This run uses the IHP SG13G2 PDK with a modified .lib file. The gates' delay, capacitance and power values were changed, so the results differ from those of the original IHP SG13G2. The other PDK files (.lef, .gds, wire RC) are unchanged.

[src/rtl/instr_fetch_unit.sv]
// Instruction fetch stage feeding the control unit.
// Owns the program counter, reads instruction memory over a req/ready
// handshake and presents one fetched word plus its PC in a single-entry
// output register that downstream back-pressures with stall.
//
// Ports:
//   clk, rst            clock (rising edge), asynchronous active-high reset
//   stall               downstream not ready; output register holds
//   redirect            apply the jump_sel target at this edge (flushes)
//   jump_sel            0: pc_out+4, 1: pc_out+(jump_offset<<2),
//                       2: jump_reg, 3: {pc_out[31:18], jump_field, 2'b00}
//   jump_offset         sign-extended word offset
//   jump_reg            register jump target
//   jump_field          absolute jump field
//   imem_req/imem_addr  word read request and word-aligned address
//   imem_ready          imem_rdata valid this cycle; completes the request
//   imem_rdata          read data
//   instruction/pc_out  presented instruction and its address (registered)
//   instr_valid         output register holds a valid entry
//   halted              halt opcode fetched; no further requests
module instr_fetch_unit #(
  parameter logic [31:0] RESET_PC    = 32'h0000_0000,
  parameter logic [5:0]  HALT_OPCODE = 6'b000000
) (
  input  logic        clk,
  input  logic        rst,
  input  logic        stall,
  input  logic        redirect,
  input  logic [1:0]  jump_sel,
  input  logic [31:0] jump_offset,
  input  logic [31:0] jump_reg,
  input  logic [15:0] jump_field,
  output logic        imem_req,
  output logic [31:0] imem_addr,
  input  logic        imem_ready,
  input  logic [31:0] imem_rdata,
  output logic [31:0] instruction,
  output logic        instr_valid,
  output logic [31:0] pc_out,
  output logic        halted
);

  localparam int unsigned XLEN    = 32;
  localparam int unsigned OPC_LSB = 26;

  typedef enum logic [1:0] {
    S_FETCH = 2'd0,
    S_HOLD  = 2'd1,
    S_HALT  = 2'd2
  } state_e;

  state_e            state_q, state_d;
  logic [XLEN-1:0]   fetch_pc_q, fetch_pc_d;
  logic [XLEN-1:0]   instruction_q, instruction_d;
  logic [XLEN-1:0]   pc_out_q, pc_out_d;
  logic              valid_q, valid_d;
  logic              halted_q, halted_d;

  logic [XLEN-1:0]   target_raw;
  logic [XLEN-1:0]   target;
  logic              consume;
  logic              capture;
  logic              is_halt;

  // Request only when fetching and the output slot is free (or draining now).
  assign imem_req  = !rst && (state_q == S_FETCH) && (!valid_q || !stall);
  assign imem_addr = {fetch_pc_q[XLEN-1:2], 2'b00};

  assign instruction = instruction_q;
  assign instr_valid = valid_q;
  assign pc_out      = pc_out_q;
  assign halted      = halted_q;

  assign consume = valid_q && !stall;
  // A ready coinciding with a redirect is dropped: the fetched word is stale.
  assign capture = imem_req && imem_ready && !redirect;
  assign is_halt = (imem_rdata[XLEN-1:OPC_LSB] == HALT_OPCODE);

  // Redirect target relative to the presented instruction's PC.
  always_comb begin
    target_raw = pc_out_q + 32'd4;
    unique case (jump_sel)
      2'd0: target_raw = pc_out_q + 32'd4;
      2'd1: target_raw = pc_out_q + (jump_offset << 2);
      2'd2: target_raw = jump_reg;
      2'd3: target_raw = {pc_out_q[XLEN-1:18], jump_field, 2'b00};
      default: target_raw = pc_out_q + 32'd4;
    endcase
    target = {target_raw[XLEN-1:2], 2'b00};
  end

  // Next-state and next-output computation.
  always_comb begin
    state_d       = state_q;
    fetch_pc_d    = fetch_pc_q;
    instruction_d = instruction_q;
    pc_out_d      = pc_out_q;
    valid_d       = valid_q;
    halted_d      = halted_q;

    if (redirect) begin
      fetch_pc_d = target;
      valid_d    = 1'b0;
      state_d    = S_FETCH;
      halted_d   = 1'b0;
    end else begin
      if (consume) begin
        valid_d = 1'b0;
      end
      unique case (state_q)
        S_FETCH: begin
          if (capture) begin
            instruction_d = imem_rdata;
            pc_out_d      = fetch_pc_q;
            valid_d       = 1'b1;
            if (is_halt) begin
              state_d  = S_HALT;
              halted_d = 1'b1;
            end else begin
              fetch_pc_d = fetch_pc_q + 32'd4;
            end
          end else if (valid_q && stall) begin
            state_d = S_HOLD;
          end
        end
        S_HOLD: begin
          if (consume) begin
            state_d = S_FETCH;
          end
        end
        S_HALT: begin
          state_d = S_HALT;
        end
        default: begin
          state_d = S_FETCH;
        end
      endcase
    end
  end

  // State and output registers.
  always_ff @(posedge clk or posedge rst) begin
    if (rst) begin
      state_q       <= S_FETCH;
      fetch_pc_q    <= RESET_PC;
      instruction_q <= '0;
      pc_out_q      <= RESET_PC;
      valid_q       <= 1'b0;
      halted_q      <= 1'b0;
    end else begin
      state_q       <= state_d;
      fetch_pc_q    <= fetch_pc_d;
      instruction_q <= instruction_d;
      pc_out_q      <= pc_out_d;
      valid_q       <= valid_d;
      halted_q      <= halted_d;
    end
  end

endmodule
[config.mk]
export PLATFORM = ihp-sg13g2
export DESIGN_NAME = instr_fetch_unit
export DESIGN_NICKNAME = d
export VERILOG_FILES = /design/src/rtl/instr_fetch_unit.sv
export SDC_FILE = /design/constraint.sdc
export NUM_CORES = 1
export LEC_CHECK = 0
export ABC_AREA = 1
export ABC_CLOCK_PERIOD_IN_PS = 8460
export CAP_MARGIN = 20
export CORE_UTILIZATION = 40
export DETAILED_ROUTE_END_ITERATION = 16
export DONT_BUFFER_PORTS = 1
export LIB_FILES = /design/modified/sg13g2_stdcell_typ_1p20V_25C.lib
export MAX_ROUTING_LAYER = Metal4
export RECOVER_POWER = 25
export SLEW_MARGIN = 5
export SYNTH_ARGS = -nofsm -noshare
export SYNTH_HDL_FRONTEND = slang
export SYNTH_SLANG_ARGS = --single-unit
[constraint.sdc]
create_clock -name clk -period 8.46 [get_ports clk]
set_input_delay 2.538 -clock clk [delete_from_list [all_inputs] [get_ports clk]]
set_output_delay 2.538 -clock clk [all_outputs]
set_load 0.01 [all_outputs]
[ihp-sg13g2_excerpts/config.mk]
# Some lines of ihp-sg13g2/config.mk
# A value set with ?= is a default, which the design's own settings replace.
export DONT_USE_CELLS += \
sg13g2_lgcp_1 \
sg13g2_sighold \
sg13g2_slgcp_1 \
sg13g2_dfrbp_2
export IO_PLACER_V ?= Metal2
export IO_PLACER_H ?= Metal3
export MIN_ROUTING_LAYER    ?= Metal2
export MAX_ROUTING_LAYER    ?= Metal5
[ihp-sg13g2_excerpts/tech.lef]
# Some lines of ihp-sg13g2/lef/sg13g2_tech.lef
LAYER Metal1
  TYPE ROUTING ;
  DIRECTION HORIZONTAL ;
  PITCH 0.42 ;
  WIDTH 0.16 ;
END Metal1
LAYER Metal2
  TYPE ROUTING ;
  DIRECTION VERTICAL ;
  PITCH 0.48 ;
  WIDTH 0.20 ;
END Metal2
LAYER Metal3
  TYPE ROUTING ;
  DIRECTION HORIZONTAL ;
  PITCH 0.42 ;
  WIDTH 0.20 ;
END Metal3
LAYER Metal4
  TYPE ROUTING ;
  DIRECTION VERTICAL ;
  PITCH 0.48 ;
  WIDTH 0.20 ;
END Metal4
LAYER Metal5
  TYPE ROUTING ;
  DIRECTION HORIZONTAL ;
  PITCH 0.42 ;
  WIDTH 0.20 ;
END Metal5
# Some lines of ihp-sg13g2/lef/sg13g2_stdcell.lef
SITE CoreSite
  CLASS CORE ;
  SIZE 0.48 BY 3.78 ;
END CoreSite
[ihp-sg13g2_excerpts/setRC.tcl]
# Some lines of ihp-sg13g2/setRC.tcl
# kohm/um and pF/um, for estimates until the routed wires are extracted.
set_layer_rc -layer Metal2 -resistance 2.53519E-03 -capacitance 1.69121E-04
set_layer_rc -layer Metal3 -resistance 1.54329E-03 -capacitance 1.82832E-04
set_layer_rc -layer Metal4 -resistance 6.31424E-04 -capacitance 1.66454E-04
set_layer_rc -layer Metal5 -resistance 6.84051E-04 -capacitance 8.57431E-05
set_wire_rc -signal -resistance 2.07259E-03 -capacitance 1.73072E-04
set_wire_rc -clock -resistance 2.48603E-03 -capacitance 1.44812E-04
[ihp-sg13g2_excerpts/modified/cells.lib]
/* Modified .lib (not the original IHP SG13G2 values) */
/* Excerpt of the modified library that the flow read. It holds, for a selection of cell families,
   the type with the most instances after synthesis of the first run. Some cells of the worst setup
   path after layout of the first run are included. Some of that path's arcs have their delay table,
   with only the index points near the path's slews and loads. Of an arc's conditions, only those
   that set its delay on the path are kept. Further tables are examples, with their first few index
   points only. Everything else is left out. */
/* /design/modified/sg13g2_stdcell_typ_1p20V_25C.lib (modified) */
library (sg13g2_stdcell_typ_1p20V_25C) {
  delay_model : table_lookup;
  capacitive_load_unit (1,pf);
  leakage_power_unit : "1pW";
  time_unit : "1ns";
  voltage_unit : "1V";
  input_threshold_pct_fall : 50;
  input_threshold_pct_rise : 50;
  nom_voltage : 1.2;
  output_threshold_pct_fall : 50;
  output_threshold_pct_rise : 50;
  slew_lower_threshold_pct_fall : 20;
  slew_lower_threshold_pct_rise : 20;
  slew_upper_threshold_pct_fall : 80;
  slew_upper_threshold_pct_rise : 80;
  power_lut_template (POWER_7x7ds1) {
    variable_1 : input_transition_time;
    variable_2 : total_output_net_capacitance;
  }
  lu_table_template (TIMING_DELAY_7x7ds1) {
    variable_1 : input_net_transition;
    variable_2 : total_output_net_capacitance;
  }
  power_lut_template (passive_POWER_7x1ds1) {
    variable_1 : input_transition_time;
  }
  cell (sg13g2_a21oi_1) {
    area : 9.072;
    cell_leakage_power : 78.9891;
    pin (Y) {
      direction : "output";
      function : "!((A1*A2)+B1)";
      timing () {
        related_pin : "A1";
        timing_sense : negative_unate;
        timing_type : combinational;
        cell_rise (TIMING_DELAY_7x7ds1) {
          index_1 ("0.0186, 0.0966");
          index_2 ("0.001, 0.0234");
          values ( \
            "0.0675507, 0.257332", \
            "0.104613, 0.304073" \
          );
        }
      }
    }
    pin (A1) {
      direction : "input";
      capacitance : 0.00301392;
      rise_capacitance : 0.00298592;
      fall_capacitance : 0.00304192;
    }
    pin (A2) {
      direction : "input";
      capacitance : 0.00304949;
      rise_capacitance : 0.00309582;
      fall_capacitance : 0.00300316;
    }
    pin (B1) {
      direction : "input";
      capacitance : 0.00287829;
      rise_capacitance : 0.0029488;
      fall_capacitance : 0.00280779;
    }
  }
  cell (sg13g2_and2_1) {
    area : 9.072;
    cell_leakage_power : 105.96;
    pin (X) {
      direction : "output";
      function : "(A*B)";
      timing () {
        related_pin : "A";
        timing_sense : positive_unate;
        timing_type : combinational;
        cell_rise (TIMING_DELAY_7x7ds1) {
          index_1 ("0.0186, 0.0966, 0.174");
          index_2 ("0.001, 0.0234, 0.039");
          values ( \
            "0.0629826, 0.128328, 0.169846", \
            "0.0935628, 0.159833, 0.201278", \
            "0.11363, 0.180685, 0.222346" \
          );
        }
      }
    }
    pin (A) {
      direction : "input";
      capacitance : 0.00361044;
      rise_capacitance : 0.00361301;
      fall_capacitance : 0.00360785;
    }
    pin (B) {
      direction : "input";
      capacitance : 0.00360129;
      rise_capacitance : 0.00367709;
      fall_capacitance : 0.00352549;
    }
  }
  cell (sg13g2_buf_1) {
    area : 7.2576;
    cell_leakage_power : 47.4363;
    pin (X) {
      direction : "output";
      function : "A";
      timing () {
        related_pin : "A";
        timing_sense : positive_unate;
        timing_type : combinational;
        cell_rise (TIMING_DELAY_7x7ds1) {
          index_1 ("0.0186, 0.0966, 0.174");
          index_2 ("0.001, 0.0234, 0.039");
          values ( \
            "0.0586471, 0.136072, 0.187491", \
            "0.0979097, 0.176089, 0.227592", \
            "0.12247, 0.201519, 0.252925" \
          );
        }
      }
    }
    pin (A) {
      direction : "input";
      capacitance : 0.00269343;
      rise_capacitance : 0.00272835;
      fall_capacitance : 0.00265852;
    }
  }
  cell (sg13g2_dfrbpq_1) {
    area : 48.9888;
    cell_leakage_power : 454.359;
    pin (Q) {
      direction : "output";
      function : "IQ";
      timing () {
        related_pin : "CLK";
        timing_sense : non_unate;
        timing_type : rising_edge;
        cell_rise (TIMING_DELAY_7x7ds1) {
          index_1 ("0.0186, 0.0966");
          index_2 ("0.001, 0.0234");
          values ( \
            "0.215711, 0.305747", \
            "0.267559, 0.358389" \
          );
        }
      }
    }
    pin (CLK) {
      direction : "input";
      capacitance : 0.00387755;
      rise_capacitance : 0.00415709;
      fall_capacitance : 0.00355142;
      internal_power () {
        rise_power (passive_POWER_7x1ds1) {
          index_1 ("0.0186, 0.0966");
          values ( \
            "0.0102735, 0.00991427" \
          );
        }
      }
    }
    pin (D) {
      direction : "input";
      capacitance : 0.00198747;
      rise_capacitance : 0.00197334;
      fall_capacitance : 0.00200161;
    }
    pin (RESET_B) {
      direction : "input";
      capacitance : 0.00712132;
      rise_capacitance : 0.00713523;
      fall_capacitance : 0.00710973;
    }
    ff (IQ,IQN) {
      clear : "RESET_B'";
      clocked_on : "CLK";
      next_state : "D";
    }
  }
  cell (sg13g2_inv_1) {
    area : 5.4432;
    cell_leakage_power : 45.3623;
    pin (Y) {
      direction : "output";
      function : "!(A)";
      timing () {
        related_pin : "A";
        timing_sense : negative_unate;
        timing_type : combinational;
        cell_fall (TIMING_DELAY_7x7ds1) {
          index_1 ("0.0186, 0.0966");
          index_2 ("0.001, 0.0234");
          values ( \
            "0.0280362, 0.101729", \
            "0.0559547, 0.166168" \
          );
        }
      }
    }
    pin (A) {
      direction : "input";
      capacitance : 0.00298215;
      rise_capacitance : 0.00303597;
      fall_capacitance : 0.00292834;
    }
  }
  cell (sg13g2_mux2_1) {
    area : 18.144;
    cell_leakage_power : 157.657;
    pin (X) {
      direction : "output";
      function : "(!S*A0)+(S*A1)";
      timing () {
        related_pin : "A0";
        timing_sense : positive_unate;
        timing_type : combinational;
        cell_rise (TIMING_DELAY_7x7ds1) {
          index_1 ("0.0186, 0.0966");
          index_2 ("0.001, 0.0234");
          values ( \
            "0.0894269, 0.169364", \
            "0.129626, 0.209939" \
          );
        }
      }
    }
    pin (A0) {
      direction : "input";
      capacitance : 0.00280836;
      rise_capacitance : 0.00285124;
      fall_capacitance : 0.00276546;
    }
    pin (A1) {
      direction : "input";
      capacitance : 0.00291346;
      rise_capacitance : 0.00295617;
      fall_capacitance : 0.00287074;
    }
    pin (S) {
      direction : "input";
      capacitance : 0.00510081;
      rise_capacitance : 0.00514756;
      fall_capacitance : 0.00505407;
    }
  }
  cell (sg13g2_nand2_1) {
    area : 7.2576;
    cell_leakage_power : 63.3716;
    pin (Y) {
      direction : "output";
      function : "!(A*B)";
      timing () {
        related_pin : "A";
        timing_sense : negative_unate;
        timing_type : combinational;
        cell_fall (TIMING_DELAY_7x7ds1) {
          index_1 ("0.0186, 0.0966, 0.174, 0.3294");
          index_2 ("0.001, 0.0234");
          values ( \
            "0.0316568, 0.130349", \
            "0.0555778, 0.173879", \
            "0.0690613, 0.211258", \
            "0.0875007, 0.270013" \
          );
        }
      }
      internal_power () {
        related_pin : "B";
        rise_power (POWER_7x7ds1) {
          index_1 ("0.0186, 0.0966, 0.174");
          index_2 ("0.001, 0.0234, 0.039");
          values ( \
            "0.0013427, 0.00144426, 0.00142727", \
            "0.0012377, 0.00135056, 0.00135414", \
            "0.00131778, 0.00130811, 0.00133365" \
          );
        }
      }
    }
    pin (A) {
      direction : "input";
      capacitance : 0.00401144;
      rise_capacitance : 0.00406942;
      fall_capacitance : 0.00395347;
    }
    pin (B) {
      direction : "input";
      capacitance : 0.00413959;
      rise_capacitance : 0.00430348;
      fall_capacitance : 0.00397568;
    }
  }
  cell (sg13g2_nand3_1) {
    area : 9.072;
    pin (Y) {
      direction : "output";
      function : "!(A*B*C)";
      timing () {
        related_pin : "A";
        timing_sense : negative_unate;
        timing_type : combinational;
        cell_rise (TIMING_DELAY_7x7ds1) {
          index_1 ("0.0186, 0.0966, 0.174");
          index_2 ("0.001, 0.0234, 0.039");
          values ( \
            "0.0268995, 0.0938566, 0.139257", \
            "0.0517589, 0.138986, 0.185847", \
            "0.0640946, 0.174849, 0.22711" \
          );
        }
      }
    }
    pin (A) {
      direction : "input";
      capacitance : 0.00400288;
      rise_capacitance : 0.00405288;
      fall_capacitance : 0.00395288;
    }
    pin (B) {
      direction : "input";
      capacitance : 0.00418319;
      rise_capacitance : 0.00432972;
      fall_capacitance : 0.00403666;
    }
    pin (C) {
      direction : "input";
      capacitance : 0.00414105;
      rise_capacitance : 0.00430935;
      fall_capacitance : 0.00397275;
    }
  }
  cell (sg13g2_nor2_1) {
    area : 7.2576;
    cell_leakage_power : 46.4372;
    pin (Y) {
      direction : "output";
      function : "!(A+B)";
      timing () {
        related_pin : "B";
        timing_sense : negative_unate;
        timing_type : combinational;
        cell_rise (TIMING_DELAY_7x7ds1) {
          index_1 ("0.0186, 0.0966");
          index_2 ("0.039, 0.0648, 0.108");
          values ( \
            "0.392125, 0.617398, 0.994746", \
            "0.445939, 0.67208, 1.05006" \
          );
        }
      }
    }
    pin (A) {
      direction : "input";
      capacitance : 0.00422655;
      rise_capacitance : 0.00418693;
      fall_capacitance : 0.00426616;
    }
    pin (B) {
      direction : "input";
      capacitance : 0.00405749;
      rise_capacitance : 0.00415995;
      fall_capacitance : 0.00395502;
    }
  }
  cell (sg13g2_o21ai_1) {
    area : 9.072;
    cell_leakage_power : 117.775;
    pin (Y) {
      direction : "output";
      function : "!((A1+A2)*B1)";
      timing () {
        related_pin : "B1";
        timing_sense : negative_unate;
        timing_type : combinational;
        when : "(!A1 * A2)";
        cell_rise (TIMING_DELAY_7x7ds1) {
          index_1 ("0.174, 0.3294");
          index_2 ("0.001, 0.0234, 0.039, 0.0648");
          values ( \
            "0.0700138, 0.205464, 0.270201, 0.369321", \
            "0.089888, 0.270565, 0.349364, 0.46049" \
          );
        }
      }
      internal_power () {
        related_pin : "B1";
        rise_power (POWER_7x7ds1) {
          index_1 ("0.0186, 0.0966, 0.174");
          index_2 ("0.001, 0.0234");
          values ( \
            "0.00138091, 0.00179967", \
            "0.00125586, 0.00160722", \
            "0.00137676, 0.00148926" \
          );
        }
      }
    }
    pin (A1) {
      direction : "input";
      capacitance : 0.00387728;
      rise_capacitance : 0.00398381;
      fall_capacitance : 0.00377076;
    }
    pin (A2) {
      direction : "input";
      capacitance : 0.00384169;
      rise_capacitance : 0.00405667;
      fall_capacitance : 0.00362671;
    }
    pin (B1) {
      direction : "input";
      capacitance : 0.00369107;
      rise_capacitance : 0.00379456;
      fall_capacitance : 0.00358759;
    }
  }
  cell (sg13g2_tielo) {
    area : 7.2576;
    cell_leakage_power : 37.0227;
    pin (L_LO) {
      direction : "output";
      function : "0";
    }
  }
  cell (sg13g2_xnor2_1) {
    area : 14.5152;
    cell_leakage_power : 114.913;
    pin (Y) {
      direction : "output";
      function : "!(A^B)";
      timing () {
        related_pin : "A";
        timing_sense : non_unate;
        timing_type : combinational;
        cell_rise (TIMING_DELAY_7x7ds1) {
          index_1 ("0.0186, 0.0966, 0.174");
          index_2 ("0.001, 0.0234, 0.039");
          values ( \
            "0.0772425, 0.264709, 0.392413", \
            "0.116352, 0.310388, 0.438608", \
            "0.140647, 0.349841, 0.479169" \
          );
        }
      }
    }
    pin (A) {
      direction : "input";
      capacitance : 0.00713967;
      rise_capacitance : 0.00718182;
      fall_capacitance : 0.00709752;
    }
    pin (B) {
      direction : "input";
      capacitance : 0.00646215;
      rise_capacitance : 0.0064892;
      fall_capacitance : 0.0064351;
    }
  }
}
# results with the modified .lib
# The excerpt's cells in the synthesized netlist of the first run
# synth_cells_by_type
cell_type	n	area_um2
nand2_1	162	1175.7
nand3_1	115	1043.3
o21ai_1	110	997.9
dfrbpq_1	96	4702.9
inv_1	73	397.4
nor2_1	41	297.6
buf_1	40	290.3
mux2_1	33	598.8
a21oi_1	32	290.3
xnor2_1	13	188.7
and2_1	7	63.5
tielo	1	7.3
types not in the excerpt (16)	110	1257.2
all cells	833	11310.7

# Slew, load and delay along the final worst setup path of the first run
# With extracted wires. A load is pins plus wire; the timer also models wire resistance, so a delay can differ from the table's value at that load.
# layout_path_start
kind	in2reg
port_arrival_ns	2.5380
# layout_path_arcs
cell_type	arc	edge_in_out	wire_delay_in_ns	in_slew_ns	fanout	output_load_pF	arc_delay_ns
inv_1	A -> Y	rise -> fall	0.0006	0.0011	2	0.0101	0.0485
nor2_1	B -> Y	fall -> rise	0.0000	0.0462	6	0.0407	0.4257
nand3_1	A -> Y	rise -> fall	0.0001	0.5218	2	0.0095	0.2295
o21ai_1	B1 -> Y	fall -> rise	0.0001	0.1813	3	0.0247	0.2136
nand2_1	A -> Y	rise -> fall	0.0007	0.3007	1	0.0058	0.1220
nand2_1	A -> Y	fall -> rise	0.0000	0.0919	2	0.0130	0.0919
nand2_1	A -> Y	rise -> fall	0.0002	0.1088	4	0.0198	0.1601
nand3_1	A -> Y	fall -> rise	0.0003	0.1477	2	0.0118	0.1093
nand3_1	A -> Y	rise -> fall	0.0002	0.0947	1	0.0054	0.1029
nand2_1	A -> Y	fall -> rise	0.0000	0.0822	2	0.0098	0.0757
nand2_1	A -> Y	rise -> fall	0.0001	0.0753	2	0.0111	0.0998
nand2_1	A -> Y	fall -> rise	0.0001	0.0930	4	0.0198	0.1192
[13 not listed]	n/a	n/a	n/a	n/a	n/a	n/a	n/a
nand2_1	A -> Y	fall -> rise	0.0002	0.1023	2	0.0118	0.0909
nand2_1	A -> Y	rise -> fall	0.0001	0.0792	2	0.0113	0.1023
nand2_1	A -> Y	fall -> rise	0.0002	0.0871	2	0.0101	0.0786
nand2_1	A -> Y	rise -> fall	0.0001	0.0712	2	0.0109	0.0970
nand2_1	A -> Y	fall -> rise	0.0001	0.0842	2	0.0102	0.0780
nand2_1	A -> Y	rise -> fall	0.0001	0.0678	2	0.0115	0.0989
nand2_1	A -> Y	fall -> rise	0.0002	0.0873	1	0.0052	0.0598
nand2_1	A -> Y	rise -> fall	0.0000	0.0553	1	0.0052	0.0629
nand3_1	A -> Y	fall -> rise	0.0000	0.0485	1	0.0046	0.0485
nand2_1	A -> Y	rise -> fall	0.0000	0.0734	1	0.0060	0.0733
nand2_1	A -> Y	fall -> rise	0.0000	0.0676	1	0.0051	0.0527
nand2_1	A -> Y	rise -> fall	0.0000	0.0494	1	0.0038	0.0545
# layout_path_end
arrival_time_ns	6.6472
required_ns	8.6949
setup_slack_ns	2.0477

# results with the modified .lib
==> results of run 1 <==
## sequential cells by signal, indices dropped and copies added (netlist names)
| register | flops |
|---|---|
| pc_out | 30 |
| instruction | 32 |
| state_q | 2 |
| fetch_pc_q | 30 |
| instr_valid | 1 |
| halted | 1 |
## cell usage after synthesis
library cell,n
mux2_1,33
buf_2,2
inv_4,5
dfrbpq_1,96
xnor2_1,13
a21oi_1,32
xor2_1,2
nand2_1,162
nor3_1,1
a21o_1,25
nor2_2,9
a221oi_1,5
buf_8,1
inv_2,3
nor2b_1,3
inv_8,2
nand3b_1,7
nand2_2,13
o21ai_1,110
inv_1,73
nor2_1,41
buf_1,40
a22oi_1,6
and2_1,7
nand3_1,115
nand2b_1,16
tielo,1
nand4_1,10
## area by class of cell
cell class | count | area (um2)
fill | 1728 | 15600
multi-input combinational | 610 | 5760
sequential | 96 | 4700
clock buffer | 17 | 749
inverter | 83 | 510
timing repair buffer | 66 | 479
tie | 4 | 29.0
## logic make-up after synthesis
kind of cell / share of synthesized area [%]
AND/OR/NAND/NOR: 28.3
AO/OA/AOI/OAI: 15.4
buffers and inverters: 7.44
flip-flops: 41.6
multiplexers: 5.29
XOR/XNOR: 1.92
other: 0.0642
## routing by layer
| metal | global-route usage [%] | routed length [um] | vias to the layer above |
|---|---|---|---|
| Metal1 | - | - | 2947 |
| Metal5 | - | 0 | - |
| Metal4 | 0.0108 | 490 | 0 |
| Metal3 | 14.9 | 12900 | 80 |
| Metal2 | 19.3 | 12800 | 2577 |
## report_power, final
| part | switching [mW] | internal (mW) |
|---|---|---|
| clock | 0.159 | 0.244 |
| combinational | 0.237 | 0.160 |
| sequential | 0.178 | 0.797 |
| total | 0.573 | 1.20 |
## worst max-delay path: cells and delay by family
family          cells  cell delay, ns
buf+inv             1            0.05
compound gates      1            0.21
simple gates       35            3.85
## worst paths after layout
kind,slack (ns),to,depth (start not counted)
worst min register to register,0.43,state_q[1]$_DFFE_PP0P_,2
worst min-delay path,0.43,state_q[1]$_DFFE_PP0P_,2
worst max register to register,3.42,fetch_pc_q[30]$_DFFE_PP0P_,33
min in group asynchronous,2.63,instruction[30]$_DFFE_PP0P_,1
max in group asynchronous,4.49,pc_out[23]$_DFFE_PP0P_,5
worst max-delay path,2.05,fetch_pc_q[30]$_DFFE_PP0P_,37
## through the flow
step / cell area (um2) / util [%] / std cells / power, mW / hold slack (ns)
after global routing: 12200 / 43.9 / 876 / 1.87 / 0.459
after CTS: 12200 / 43.9 / 876 / 1.79 / 0.430
final: 12200 / 43.9 / 876 / 1.77 / 0.431
after floorplan: 11300 / - / 836 / 1.27 / 0.377
after detailed placement: 11500 / 41.2 / 859 / 1.38 / 0.418
after global placement: 11500 / 41.2 / 859 / 1.38 / 0.396
==> qor.yml, run 1 <==
outcome:
  status: "complete, but fails checks"
  violations: "max-fanout violations"
drt:
  drt_pass1_iterations: 4
  wl_per_cell_um: 29.9
  drt-total-wl_um: 26200
  vias_per_cell: 6.40
  drc: 0
  dr.first_iter.drc_count: 292
  ant_nets: 0
  vias: 5604
logic_synthesis:
  yosys.area.top_type: "dfrbpq_1"
  synth-seq-cells: 96
  syn_area_um2: 11300
  ys_seq_area_share_pct: 41.6
  synth_cell_types: 28
  synth_cells: 833
  yosysTopAreaCellShare_pct: 41.6
  ys_warn_count: 1
  avgSynthCellArea_um2: 13.6
  yosys-top-cells-area: "dfrbpq_1 (42%), nand2_1 (10%), nand3_1 (9.2%)"
die:
  core_um2: 27900
  io_pins: 218
  rows: 44
  die_area_um2: 41300
  die_height_um: 203
  initial_core_util_pct: 40.6
  die_x_um: 203
  tap_cells: 0
cells_and_area:
  nNetsFinal: 997
  layout_common_cells: "nand2_1 (162), nand3_1 (115), o21ai_1 (110)"
  area_delta_synth_final_pct: 8.12
  num_antenna_cells: 0
  layout-drive-gt1-share_pct: 5.59
  layout_commonest_cell: "nand2_1"
power:
  powerDensity_nw_per_um2: 145
  max-vdd-ir-drop_v: 0.00510
  leakage_nw: 678
global_routing:
  antenna_found_initial: 0
  grt_pass1_vias: 5736
  grt_pass1_wl_um: 39400
  grt_usage_pct: 11.7
  grt_overflow_total: 0
  grt_start_max_net_pins: 17
sta:
  hold_violations: 0
  max_slew_margin_pct: 76.1
  setup_viol: 0
  fanout_violations: 1
  max_freq_mhz: 156
  drv_slew: 0
  setup_tns_ns: 0
  timing.final.crit_period_ns: 6.41
  rsz0062_at_grt: "false"
  clock_skew_ns: 0.00678
  finalWorstSetupSlack_ns: 2.05
  period_share_pct: 75.8
  tightest_slew_ns: 0.600
worst_setup_path:
  crit_type: "primary input to flip-flop"
  regToRegStartpoint: "fetch_pc_q[3]$_DFFE_PP0P_"
  path_max_fanout: 6
  cpMostUsedCell: "nand2_1"
  cp-start-kind: "primary input"
  cp.arrival_ns: 6.65
  startpoint: "jump_sel[0]"
  slowest_delay_ns: 0.43
  end_kind: "flip-flop"
  cp.required_ns: 8.69
  slowest_stage: "nor2_1"
min_path:
  hold_class: "flip-flop to flip-flop"
  min_from: "state_q[1]$_DFFE_PP0P_"
clock_network:
  cts_sinks: 96
  root_buffer: "buf_8"
  path_clk_slew_ns: 0.04
  postCtsSetupRepairBufs: 0
  post_cts_resized: 0
  clockBufferDepth: 2
  hold_buffers: 0
  htree_levels: 4
  cts_tree: "built"
  clk_latency_ns: 0.39
  cts_inserted_buffers: 17
placement:
  pre_cts_ws_ns: 1.67
  place_congestion: 0.725
  io_buffers: 0
  place_hpwl_um: 21800
run:
  max-cap-violations: 0
Note: power is estimated with default switching activity, not from simulation.
==> inputs of run 2 (changes only) <==
--- a/config.mk
+++ b/config.mk
@@ -6,7 +6,7 @@
 export NUM_CORES = 1
 export LEC_CHECK = 0
 export ABC_AREA = 1
-export ABC_CLOCK_PERIOD_IN_PS = 8460
+export ABC_CLOCK_PERIOD_IN_PS = 5650
 export CAP_MARGIN = 20
 export CORE_UTILIZATION = 40
 export DETAILED_ROUTE_END_ITERATION = 16
==> constraint.sdc (replaced) <==
create_clock -name clk -period 5.65 [get_ports clk]
set_input_delay 1.695 -clock clk [delete_from_list [all_inputs] [get_ports clk]]
set_output_delay 1.695 -clock clk [all_outputs]
set_load 0.01 [all_outputs]
# results with the modified .lib
==> run 2 against run 1 <==
The run still ends with max-fanout violations unresolved. Clock-buffer cell count is the same. Design area grew 0.25%. Clock power grew 50%. Final cell count grew 0.23%. Setup slack lost 1.5 ns. Register-to-register slack lost 2.8 ns. Clock skew shrank 0.0022 ns. Sequential share of layout area shrank 0.097 points. Wire length shrank 0.50%. Die area is the same. Combinational power grew 50%. Non-clock buffer count grew 2. Critical path type unchanged. Critical endpoint is now fetch_pc_q[31]$_DFFE_PP0P_. Highest routed layer unchanged.
==> qor.yml, run 2 (synthesis results as in run 1) <==
cells_and_area:
  largest_reg_flops: 32  # unchanged
  layout_commonest_cell: "nand2_1"
  area_delta_synth_final_pct: 8.39
  layout-drive-gt1-share_pct: 6.15  # +0.56 points
  fill_cells: 1705  # -1.3%
  nNetsFinal: 999  # +0.20%
  num_antenna_cells: 0  # unchanged
  instances_no_fill: 878  # +0.23%
  layout_common_cells: "nand2_1 (162), nand3_1 (115), o21ai_1 (110)"
power:
  leakage_nw: 680  # +0.43%
  combPwrFrac_pct: 22.4  # about the same
  powerDensity_nw_per_um2: 217  # +49%
  clock_power_share_pct: 22.7  # about the same
  max-vdd-ir-drop_v: 0.00259  # -49%
  swShare_pct: 32.2  # -0.071 points
  sequentialPowerShare_pct: 54.9  # about the same
  switchingPower_mw: 0.856  # +49%
  internal_power_mw: 1.80  # +50%
die:
  initial_core_util_pct: 40.6  # unchanged
  io_pins: 218  # unchanged
  rows: 44  # unchanged
  die_height_um: 203  # unchanged
  die_x_um: 203  # unchanged
  die_area_um2: 41300  # unchanged
  core_um2: 27900  # unchanged
  tap_cells: 0  # unchanged
worst_setup_path:
  cp.arrival_ns: 5.30  # -1.35 ns
  r2r_cells: 34  # +3.0%
  cpMostUsedCell: "nand2_1"
  crit_type: "primary input to flip-flop"
  path_max_fanout: 5  # -1
  cp.required_ns: 5.88  # -2.81 ns
  end_kind: "flip-flop"
  slowest_stage: "o21ai_1"
  cp-start-kind: "primary input"
  slowest_delay_ns: 0.27  # -0.16 ns
sta:
  period_share_pct: 89.7
  timing.final.crit_period_ns: 5.07
  setup_viol: 0  # unchanged
  max_slew_margin_pct: 64.6  # -12 points
  clock_skew_ns: 0.00455  # -0.00223 ns
  fanout_violations: 1  # unchanged
  max_freq_mhz: 197
  hold_violations: 0  # unchanged
  rsz0062_at_grt: "false"
  setup_tns_ns: 0  # unchanged
  drv_slew: 0  # unchanged
  tightest_slew_ns: 0.889  # +0.289 ns
run:
  max-cap-violations: 0  # unchanged
clock_network:
  cts_inserted_buffers: 17  # unchanged
  htree_levels: 4  # unchanged
  cts_tree: "built"
  path_clk_slew_ns: 0.04  # about the same
  clk_latency_ns: 0.39  # about the same
  root_buffer: "buf_8"
  clockBufferDepth: 2  # unchanged
  cts_sinks: 96  # unchanged
outcome:
  status: "complete, but fails checks"
  violations: "max-fanout violations"
min_path:
  min_path_cells: 2  # unchanged
  hold_class: "flip-flop to flip-flop"
global_routing:
  grt_overflow_total: 0  # unchanged
  grt_start_max_net_pins: 17  # unchanged
  grt_usage_pct: 11.7  # -0.033 points
  antenna_found_initial: 0  # unchanged
  grt_pass1_wl_um: 39100  # -0.90%
  grt_pass1_vias: 5730  # -0.10%
placement:
  place_congestion: 0.726  # +0.17%
  io_buffers: 0  # unchanged
  post-place-cells: 861  # +0.23%
  place_hpwl_um: 21700  # -0.62%
drt:
  dr.first_iter.drc_count: 244  # -16%
  vias: 5539  # -1.2%
  drt-total-wl_um: 26100  # -0.50%
  vias_per_cell: 6.31  # -1.4%
  drt_pass1_iterations: 4  # unchanged
  ant_nets: 0  # unchanged
  wl_per_cell_um: 29.7  # -0.73%
  drc: 0  # unchanged
## run 2: changes by cell type in the layout (fill, tap and decap cells not counted), sizes merged
cell,previous run,this run
buf,83,85
## run 2: area by class of cell
| cell class | count | area [um2] | area share [%] |
|---|---|---|---|
| timing repair buffer | 68 | 506 | 4.13 |
| tie | 4 | 29.0 | 0.237 |
| sequential | 96 | 4700 | 38.4 |
| inverter | 83 | 510 | 4.16 |
| multi-input combinational | 610 | 5760 | 47.0 |
| clock buffer | 17 | 749 | 6.11 |
## run 2: stage by stage
stage | setup WS (ns) | instance area, um2 | hold slack (ns) | power, mW | util [%]
detailed placement | 0.129 | 11500 | 0.410 | 2.07 | 41.3
finish | 0.580 | 12300 | 0.422 | 2.66 | 44.0
CTS | 0.532 | 12300 | 0.421 | 2.68 | 44.0
global route | 0.0295 | 12300 | 0.441 | 2.81 | 44.0
global placement | 0.182 | 11500 | 0.397 | 2.07 | 41.3
floorplan | 0.244 | 11300 | 0.377 | 1.90 | -
## run 2: routing by layer
metal   vias to the layer above  global-route usage [%]  wire [um]
Metal1                     2949                       -          -
Metal2                     2510                    18.7      12700
Metal3                       80                    15.3      13000
Metal4                        0                  0.0971        398
Metal5                        -                       -          0
## run 2: final timing paths
| path | end | slack [ns] | start |
|---|---|---|---|
| worst min register to register | state_q[1]$_DFFE_PP0P_ | 0.42 | state_q[1]$_DFFE_PP0P_ |
| worst min-delay path | state_q[1]$_DFFE_PP0P_ | 0.42 | state_q[1]$_DFFE_PP0P_ |
| worst max register to register | fetch_pc_q[31]$_DFFE_PP0P_ | 0.59 | fetch_pc_q[3]$_DFFE_PP0P_ |
| max in group asynchronous | pc_out[21]$_DFFE_PP0P_ | 2.74 | rst |
| worst max-delay path | fetch_pc_q[31]$_DFFE_PP0P_ | 0.58 | jump_sel[1] |
| min in group asynchronous | instruction[29]$_DFFE_PP0P_ | 1.57 | rst |
## run 2: timing repair
action	4_1_cts	5_1_grt
endpoints found under the setup margin	0	2
hold endpoints to repair	0	0
hold buffers	0	0
setup buffers	0	0
gates resized for setup	0	1
## run 2: critical path, delay by kind of cell
kind	cells	cell delay (ns)
AND/OR/NAND/NOR	32	3.21
AO/OA/AOI/OAI	1	0.27
buffers and inverters	1	0.10
## run 2: power groups by stage
stage | clock [mW] | combinational (mW) | sequential [mW]
2_1_floorplan | 0 | 0.504 | 1.39
3_3_place_gp | 0 | 0.584 | 1.48
3_5_place_dp | 0 | 0.594 | 1.48
4_1_cts | 0.616 | 0.593 | 1.47
5_1_grt | 0.637 | 0.670 | 1.50
6_report | 0.604 | 0.594 | 1.46
